==> config.mk <==
export PLATFORM = asap7
export DESIGN_NAME = icache_refill_wr
export DESIGN_NICKNAME = d
export VERILOG_FILES = /design/src/rtl/icache_refill_wr.sv
export SDC_FILE = /design/constraint.sdc
export NUM_CORES = 1
export LEC_CHECK = 0
export BUFFER_PORTS_ARGS = -buffer_cell BUFx2_ASAP7_75t_R
export CELL_PAD_IN_SITES_DETAIL_PLACEMENT = 0
export CELL_PAD_IN_SITES_GLOBAL_PLACEMENT = 1
export CORE_UTILIZATION = 38
export CORNER = TC
export DETAILED_ROUTE_END_ITERATION = 8
export MAX_ROUTING_LAYER = M5
export PLACE_DENSITY = 0.93
export SLEW_MARGIN = 5
export SYNTH_ARGS = -nofsm -noshare
export SYNTH_HDL_FRONTEND = slang
export SYNTH_SLANG_ARGS = --single-unit
==> constraint.sdc <==
# times in ps, capacitances in fF
create_clock -name clk_i -period 250 [get_ports clk_i]
set_input_delay 25 -clock clk_i [delete_from_list [all_inputs] [get_ports clk_i]]
set_output_delay 25 -clock clk_i [all_outputs]
set_load 2 [all_outputs]
==> src/rtl/icache_refill_wr.sv <==
// Instruction-cache line refill writer.
// Accepts one refill request, then takes 2^OWTH memory beats starting at the
// critical word. Each beat is written into the data array at {line, offset},
// and the offset wraps within the line. After a bus error, the remaining beats
// of the line are still drained but are no longer written. The refill ends with
// a done/err pulse that lines up with the last write slot.
// Optional feature macro: ICACHE_REFILL_CRIT_FWD_EN (forwards the critical word).
module icache_refill_wr #(
    parameter int DWTH = 32,
    parameter int LWTH = 3,
    parameter int OWTH = 3
) (
    input  logic                 clk_i,
    input  logic                 rst_i,
    input  logic                 req_vld_i,
    output logic                 req_rdy_o,
    input  logic [LWTH-1:0]      req_line_i,
    input  logic [OWTH-1:0]      req_word_i,
    input  logic                 rsp_vld_i,
    output logic                 rsp_rdy_o,
    input  logic [DWTH-1:0]      rsp_data_i,
    input  logic                 rsp_err_i,
    output logic                 wen_o,
    output logic [LWTH+OWTH-1:0] waddr_o,
    output logic [DWTH-1:0]      wdata_o,
    output logic                 crit_vld_o,
    output logic [DWTH-1:0]      crit_data_o,
    output logic                 done_o,
    output logic                 err_o
);

    typedef enum logic [1:0] {
        S_IDLE = 2'd0,
        S_FILL = 2'd1,
        S_DONE = 2'd2
    } state_t;

    state_t          r_state;
    logic [LWTH-1:0] r_line;
    logic [OWTH-1:0] r_offset;
    logic [OWTH-1:0] r_count;
    logic            r_err;

    logic            w_beat;
    logic            w_last;
    logic            w_err_now;

    // A beat counts only while filling; beats offered at any other time are ignored.
    assign w_beat    = (r_state == S_FILL) && rsp_vld_i;
    assign w_last    = (r_count == {OWTH{1'b1}});
    assign w_err_now = r_err | rsp_err_i;

    assign req_rdy_o = (r_state == S_IDLE);
    assign rsp_rdy_o = (r_state == S_FILL);

    // Refill sequencer, plus the registered write port and completion outputs.
    always_ff @(posedge clk_i or posedge rst_i) begin
        if (rst_i) begin
            r_state  <= S_IDLE;
            r_line   <= '0;
            r_offset <= '0;
            r_count  <= '0;
            r_err    <= 1'b0;
            wen_o    <= 1'b0;
            waddr_o  <= '0;
            wdata_o  <= '0;
            done_o   <= 1'b0;
            err_o    <= 1'b0;
        end else begin
            // Pulses default low and are raised only in the cycle they apply.
            wen_o  <= 1'b0;
            done_o <= 1'b0;
            err_o  <= 1'b0;
            case (r_state)
                S_IDLE: begin
                    if (req_vld_i) begin
                        r_line   <= req_line_i;
                        r_offset <= req_word_i;
                        r_count  <= '0;
                        r_err    <= 1'b0;
                        r_state  <= S_FILL;
                    end
                end
                S_FILL: begin
                    if (w_beat) begin
                        // Once an error is seen, drop this write and every later one.
                        wen_o    <= ~w_err_now;
                        waddr_o  <= {r_line, r_offset};
                        wdata_o  <= rsp_data_i;
                        r_err    <= w_err_now;
                        r_offset <= r_offset + OWTH'(1);
                        r_count  <= r_count + OWTH'(1);
                        if (w_last) begin
                            done_o  <= 1'b1;
                            err_o   <= w_err_now;
                            r_state <= S_DONE;
                        end
                    end
                end
                S_DONE: begin
                    r_state <= S_IDLE;
                end
                default: begin
                    r_state <= S_IDLE;
                end
            endcase
        end
    end

`ifdef ICACHE_REFILL_CRIT_FWD_EN
    logic [DWTH-1:0] r_crit_data;
    logic            r_crit_vld;

    // Forward the first beat of the line to the fetch path, but only if it is error-free.
    always_ff @(posedge clk_i or posedge rst_i) begin
        if (rst_i) begin
            r_crit_vld  <= 1'b0;
            r_crit_data <= '0;
        end else begin
            r_crit_vld <= 1'b0;
            if (w_beat && (r_count == '0) && !rsp_err_i) begin
                r_crit_vld  <= 1'b1;
                r_crit_data <= rsp_data_i;
            end
        end
    end

    assign crit_vld_o  = r_crit_vld;
    assign crit_data_o = r_crit_data;
`else
    assign crit_vld_o  = 1'b0;
    assign crit_data_o = '0;
`endif

endmodule

After elaboration in Yosys (flattened, before gate mapping)
Cells that the tools add are included.
- flip-flop bits (word level): 53
- input bits: 43
- output and inout bits: 76
- word-level logic and storage cells: 47
- $add $sub $neg: 2
- eq/ne operators: 5
- mux-type cells: 21
- bitwise gates (word level): 2
- reductions and logical operators: 7
- operators with widths (operator ; count):
    two-way mux 3 bit ; 4
    one-hot mux 3 bit (2 select lines) ; 2
    two-way mux 1 bit ; 10
    adder 3 x 1 -> 3 bit, second input constant ; 2
    two-way mux 2 bit ; 3
    AND reduction 3 bit ; 2
    inequality test 2 x 1 -> 1 bit, second input constant ; 2
    one-hot mux 2 bit (2 select lines) ; 1
    AND reduction 2 bit ; 2
    equality test 3 bit, second input constant ; 1
    equality test 2 x 1 -> 1 bit, second input constant ; 1
    zero test 2 bit ; 1
    inequality test 2 bit, second input constant ; 1
    one-hot mux 1 bit (2 select lines) ; 1
    nonzero test 2 bit ; 1
    logical AND 1 bit ; 1
    NOT 1 bit ; 1
    bitwise OR 1 bit ; 1

Longest topological paths before layout
Gate-level depths: netlist of the first run.
- depth after elaboration: 4
- depth in mapped cells: 6
- depth with buffers taken out: 5

Worst setup path before layout of the first run
Ideal clock, no wire load.
- kind: flip-flop to flip-flop
- start point: reg r_state[1]
- end point: reg err_o
- setup time: 18.8 ps
- arrival: 205.0 ps
- required time: 231.2 ps
- slack: 26.2 ps
- stages on the path, launching flop included: 6
- buffers on the path: 0
- period minus slack after synthesis: 223.8 ps
- path through: DFFASRHQNx1 INVx2 OR3x2 OR3x2 INVx3 OA21x2
- cells in the longest elaborated chain, start to end: 4
- RTL lines (element ; RTL line ; RTL):
    start, declared ; 38 ; state_t r_state;
    start signal, assigned ; 59 ; r_state <= S_IDLE;
    start signal, assigned ; 81 ; r_state <= S_FILL;
    start signal, assigned ; 96 ; r_state <= S_DONE;
    equality test 2 x 1 -> 1 bit * ; 49, 74 ;
    logical AND 1 bit ; 49 ; assign w_beat = (r_state == S_FILL) && rsp_vld_i;
    two-way mux 1 bit ; 85 ; if (w_beat) begin
    two-way mux 1 bit * ; 74 ; case (r_state)
    end signal, assigned ; 95 ; err_o <= w_err_now;
    end, declared ; 29 ; output logic err_o
Every way passes the cells marked *; elsewhere a longest branch is shown, timed or not.
A chain may end at the register's enable or synchronous reset.

Worst setup path in the final report of the first run
- start point: reg r_state[0]
- end point: out req_rdy_o
- cells in the longest elaborated chain, start to end: 1
- RTL lines (element ; RTL line ; RTL):
    zero test 2 bit ; 53 ; assign req_rdy_o = (r_state == S_IDLE);
    end, declared ; 16 ; output logic req_rdy_o,
Every way passes these cells.

==> flow_summary.ini, run 1 <==
[setup_path]
worstReg2RegEnd = err_o
crit_path_end = req_rdy_o
timing.critical_path.arrival_ps = 216
worst_setup_path_startpoint = r_state[0]
worst_r2r_src = r_state[1]
category_of_the_critical_setup_timing_path = reg -> out
crit_path_start_kind = flip-flop
end_kind = output port
required_ps = 225
timing.reg2reg.worst_path_depth = 5
ff2ff_setup_slack_ps = 12
critical_path.max_fanout = 5

[timing]
post-route-period-util_pct = 96.53
finClkSkew_ps = 5.787
setup_viol = 0
timing.hold.ws_ps = 4.808
worst_pin_slew_ps = 91.76
period_needed_ps = 241.3
rsz0062_at_grt = false
headroom_to_the_max_slew_limit_pct = 71.33
fmaxAchievable_mhz = 4144
setup_total_negative_slack_ps = 0
slew_violations = 0
hold_viol_final = 0
worst_slack_ps = 8.663

[die]
start_util_pct = 39.01
std_cell_rows = 36
die_area_um2 = 142.3
die_w_um = 11.93
core_area_um2 = 96.05
floorplan.die.height_um = 11.93
io_pins = 119

[final_layout]
finish.cell_count_without_fillers = 532
num_antenna_cells = 0
finalNetCount = 503
drive_above_1_share_pct = 51.74
fillerInstances = 530
flow.area_growth_from_synthesis_pct = 36.03

[synth]
total_standard_cell_area_after_synthesis_um2 = 37.47
postSynthRegisterBits = 53
synth_top_cell_area_share_pct = 53.62
yosys-top-cells-area = DFFASRHQNx1 54%, OA21x2 13%, OR2x2 7.9%, BUFx2 7.4%, INVx1 6.5%
synth_cells = 272
post_synth_num_cell_types = 28
avgSynthCellArea_um2 = 0.1378
yosysWarnings = 1
synthMostInstantiatedCell = INVx1
synth-async-reset-ratio_pct = 100.0
synth.yosys.seq_area_share_pct = 53.62
synth_flop_cell = DFFASRHQNx1
synthTopCellsByCount = 56 x INVx1, 53 x DFFASRHQNx1, 46 x OA21x2
synth_top_cell_by_area = DFFASRHQNx1

[clocking]
h_tree_levels = 2
cts.sink_count = 53
ctsLongestPathBuffers = 2
cts_root_buf = BUFx2
clk_pin_slew_worst_paths_ps = 42
cts_made_buffers = 5
cts_tree = done
worstSkewPairLatency_ps = 56

[route]
m3_wirelength_um = 340
avgRoutedWirePerCell_um = 1.417
drcViolationCount = 0
detail_route.wirelength.m2_um = 266
routed_wl_um = 754
detail_route.first_pass.iterations = 2
final_antenna_net_count = 0
maxUsedRoutingLayer = M5
detailroute.wirelength.m4_um = 81
vias_per_instance = 5.211
routed-via-count = 2772
drt_iter0_markers = 32

[placement]
place.port_buffers = 85
placed_cell_count = 477
globalplace.congestion = 0.5314
pre_cts_ws_ps = 20.60
dpl.hpwl_um = 563.8

[hold_path]
worstHoldStart = req_vld_i
min_path_type = in -> reg
hold_depth = 3

[grt]
grt-ovfl-total = 0
pin_count_of_the_biggest_net_entering_global_routing = 34
first_global_vias = 2828
grt_pass1_wl_um = 1216
gr-usage-all-layers_pct = 8.638

[power]
p_total_mw = 1.027
pwr_density_cell_nw_per_um2 = 20140
ir_worst_vdd_v = 0.005322
static-leakage-power_nw = 33.76

[run]
timing.max_cap.violations = 0

[outcome]
result_of_the_run = finished, final reports clean
[kinds of logic (layout without fill, tap and decap cells)]
| group | Yosys count | after routing | synth area share [%] |
|---|---|---|---|
| buffers and inverters | 101 | 205 | 15.68 |
| AO/OA/AOI/OAI | 59 | 59 | 16.69 |
| AND/OR/NAND/NOR | 57 | 57 | 13.77 |
| flip-flops | 53 | 53 | 53.62 |
| other | 2 | 86 | 0.2335 |
[worst min-delay path by stage]
| stage | end | slack [ps] |
|---|---|---|
| detailed placement | wdata_o[14] | 48 |
| finish | r_err | 5 |
| global placement | wdata_o[14] | 48 |
| floorplan | wen_o | 32 |
| global route | r_offset[2] | 0.9 |
| CTS | r_err | 0.2 |
[cell usage in the layout (no fill, tap or decap), types with 2 or more instances in the layout]
master,instances
BUFx2,139
INVx1,55
DFFASRHQNx1,53
TIEHIx1,53
OA21x2,46
OR2x2,34
TIELOx1,33
NAND2x1,9
AO21x1,5
BUFx3,4
INVx2,3
AND3x1,3
AO32x1,3
NOR2x1,3
OR3x2,2
AND2x2,2
BUFx6f,2
[layer usage]
metal	vias to the layer above	track usage, %
M3	182	13.24
M6	0	-
M7	-	-
M5	0	3.216
M1	1081	-
M4	69	2.301
M2	1440	13.90
[through the flow]
stage / utilization [%] / cell area (um2)
6_report: 53.07 / 50.97
4_1_cts: 52.91 / 50.83
2_1_floorplan: - / 41.14
3_3_place_gp: 48.79 / 46.86
5_1_grt: 53.07 / 50.97
3_5_place_dp: 48.79 / 46.86
[cell type report]
type | instances | area [um2] | area share [%]
inverters | 59 | 2.654 | 5.206
tie cells | 86 | 3.762 | 7.380
flip-flops and latches | 53 | 20.09 | 39.42
well taps | 72 | 2.100 | 4.119
multi-input cells | 116 | 11.42 | 22.40
clock buffers | 7 | 0.6124 | 1.201
repair buffers | 139 | 10.34 | 20.28
[critical path: stages (launching register included)]
cell and delay [ps]:
DFFASRHQNx1 81, BUFx3 33, AND2x4 23, BUFx2 23
[registers in the layout, indices dropped and copies added (netlist names)]
| register | cells |
|---|---|
| wdata_o | 32 |
| waddr_o | 6 |
| r_count | 3 |
| r_line | 3 |
| r_offset | 3 |
| r_state | 2 |
| done_o | 1 |
| err_o | 1 |
| r_err | 1 |
| wen_o | 1 |
[where the power goes]
part | internal, mW | total [mW] | leakage, nW | switching [mW]
logic | 0.250 | 0.486 | 23.4 | 0.236
clock network | 0.0379 | 0.109 | 0.648 | 0.0715
registers | 0.384 | 0.432 | 9.71 | 0.0473
total | 0.672 | 1.03 | 33.8 | 0.355
[repair_timing]
action,in CTS,in global routing
setup buffers,0,0
resized for setup,0,0
hold endpoints to repair,60,2
hold buffers,46,2
No activity file was read; power rests on OpenSTA's default activity.
==> run 2: changes to the inputs <==
Settings changed: CELL_PAD_IN_SITES_DETAIL_PLACEMENT 0 to 1.
==> run 2 against run 1 <==
Global-route usage up 1.5 points. Critical path depth up 2. Utilization down 0.15 points. Critical endpoint is now err_o. Largest power group unchanged. Cell area down 0.29%. Combinational power up 1%. Worst hold slack worse by 0.85 ps. Cell count down 0.38%.
==> flow_summary.ini, run 2 (synthesized netlist as in run 1, its figures left out) <==
[final_layout]
post_layout_util_pct = 52.91
reg_top3 = wdata_o x32, waddr_o x6
num_antenna_cells = 0
finalNetCount = 501
register_ranked_first_by_flip_flop_count = wdata_o
mostFrequentLayoutCell = BUFx2
drive_above_1_share_pct = 51.53
flow.area_growth_from_synthesis_pct = 35.64
largest_reg_flops = 32
final_cell_mix = 137 x BUFx2, 55 x INVx1, 53 x DFFASRHQNx1, 53 x TIEHIx1, 46 x OA21x2

[setup_path]
crit_slowest_cell = DFFASRHQNx1
end_kind = flip-flop
critical_path_cell_by_cell = INVx2 -> OR3x2 -> OR3x2 -> INVx3 -> OA21x2
category_of_the_critical_setup_timing_path = reg -> reg
critPathMaxStageDelay_ps = 90
crit_path_start_kind = flip-flop
timing.critical_path.arrival_ps = 286
buffers_and_inverters_on_the_worst_path = 2
critPathTopFamily = flip-flops
required_ps = 292
critical_path_most_common_cell = OR3x2
critical_path.max_fanout = 7

[grt]
grt-ovfl-total = 0
first_global_vias = 2972
gr-usage-all-layers_pct = 10.19
pin_count_of_the_biggest_net_entering_global_routing = 34
grt_pass1_wl_um = 1407

[clocking]
ctsLongestPathBuffers = 2
h_tree_levels = 2
cts_root_buf = BUFx2
clk_pin_slew_worst_paths_ps = 45
cts_made_buffers = 5
cts.sink_count = 53
cts_tree = done
cts_repair_resize_count = 0
worstSkewPairLatency_ps = 57
postCtsSetupBuffers = 0

[placement]
dpl.hpwl_um = 650.5
globalplace.congestion = 0.5314
place.port_buffers = 85

[route]
final_antenna_net_count = 0
drcViolationCount = 0
detail_route.first_pass.iterations = 4
avgRoutedWirePerCell_um = 1.681
routed_wl_um = 891
routed-via-count = 2818
drt_iter0_markers = 52
vias_per_instance = 5.317

[die]
floorplan.die.height_um = 11.93
die_area_um2 = 142.3
start_util_pct = 39.01
io_pins = 119
std_cell_rows = 36
core_area_um2 = 96.05
die_w_um = 11.93

[power]
pwr-share-clk_pct = 10.6
seq_power_share_pct = 41.8
ir_worst_vdd_v = 0.004601
power.share.combinational_pct = 47.6
power_switching_share_pct = 35.16
pwr_density_cell_nw_per_um2 = 20380
static-leakage-power_nw = 33.62
power_report.internal_total_mw = 0.6717
net-switching-power_mw = 0.3642

[run]
timing.max_cap.violations = 0

[timing]
setup_total_negative_slack_ps = 0
hold_viol_final = 0
finClkSkew_ps = 6.417
fmaxAchievable_mhz = 4102
slew_violations = 0
period_needed_ps = 243.8
setup_viol = 0
headroom_to_the_max_slew_limit_pct = 71.57
post-route-period-util_pct = 97.52
worst_pin_slew_ps = 90.98
rsz0062_at_grt = false

[hold_path]
min_path_type = in -> reg

[outcome]
result_of_the_run = finished, final reports clean
-- run 2: final timing paths --
kind / depth (start not counted) / slack [ps] / end / from
worst max-delay path: 5 / 6 / err_o / r_state[1]
worst min-delay path: 3 / 4 / r_offset[0] / req_word_i[0]
worst max register to register: 5 / 6 / err_o / r_state[1]
worst min register to register: 1 / 62 / wen_o / r_err
max in group asynchronous: 5 / 151 / err_o / rst_i
min in group asynchronous: 4 / 14 / wdata_o[14] / rst_i
-- run 2: metal layers --
layer  vias to the layer above  track usage, %  wire length, um
M6                           0               -                0
M3                         172           17.27              446
M2                        1493           15.45              294
M7                           -               -                0
M1                        1077               -                -
M4                          76           2.387               82
M5                           0           2.918               68
-- run 2: per-stage QoR --
| step | cells | hold WS, ps | instance area, um2 | power [mW] | setup slack [ps] |
|---|---|---|---|---|---|
| 6_report | 530 | 3.959 | 50.83 | 1.036 | 6.212 |
| 4_1_cts | 530 | 2.303 | 50.83 | 1.041 | 8.255 |
| 5_1_grt | 530 | 1.239 | 50.83 | 1.078 | 0.2569 |
| 3_5_place_dp | 477 | 48.17 | 46.86 | 0.9196 | 17.33 |
| 3_3_place_gp | 477 | 47.83 | 46.86 | 0.9076 | 24.33 |
| 2_1_floorplan | 356 | 32.00 | 41.14 | 0.7928 | 26.21 |
-- run 2: tightest hold or removal path: cells and delay by family --
kind            cells  cell delay [ps]
buf+inv             1               15
compound gates      2               43
-- run 2: what timing repair did --
action | in CTS | in global routing
hold endpoints to repair | 60 | 0
hold buffers | 46 | 0
setup endpoints to repair | 0 | 0
-- run 2: power by group through the flow --
stage                     Clock [mW]  Combinational [mW]  Sequential, mW
after CTS                      0.114               0.494           0.433
after global placement             0               0.468           0.440
after floorplan                    0               0.358           0.434
after detailed placement           0               0.476           0.443
after global routing           0.118               0.520           0.439
final                          0.110               0.493           0.433
-- run 2: layout make-up --
cell class	count	area, um2
Tie cell	86	3.762
Inverter	59	2.654
Clock buffer	7	0.6124
Multi-Input combinational cell	116	11.42
Sequential cell	53	20.09
Timing Repair Buffer	137	10.19
Tap cell	72	2.100
Fill cell	753	45.23
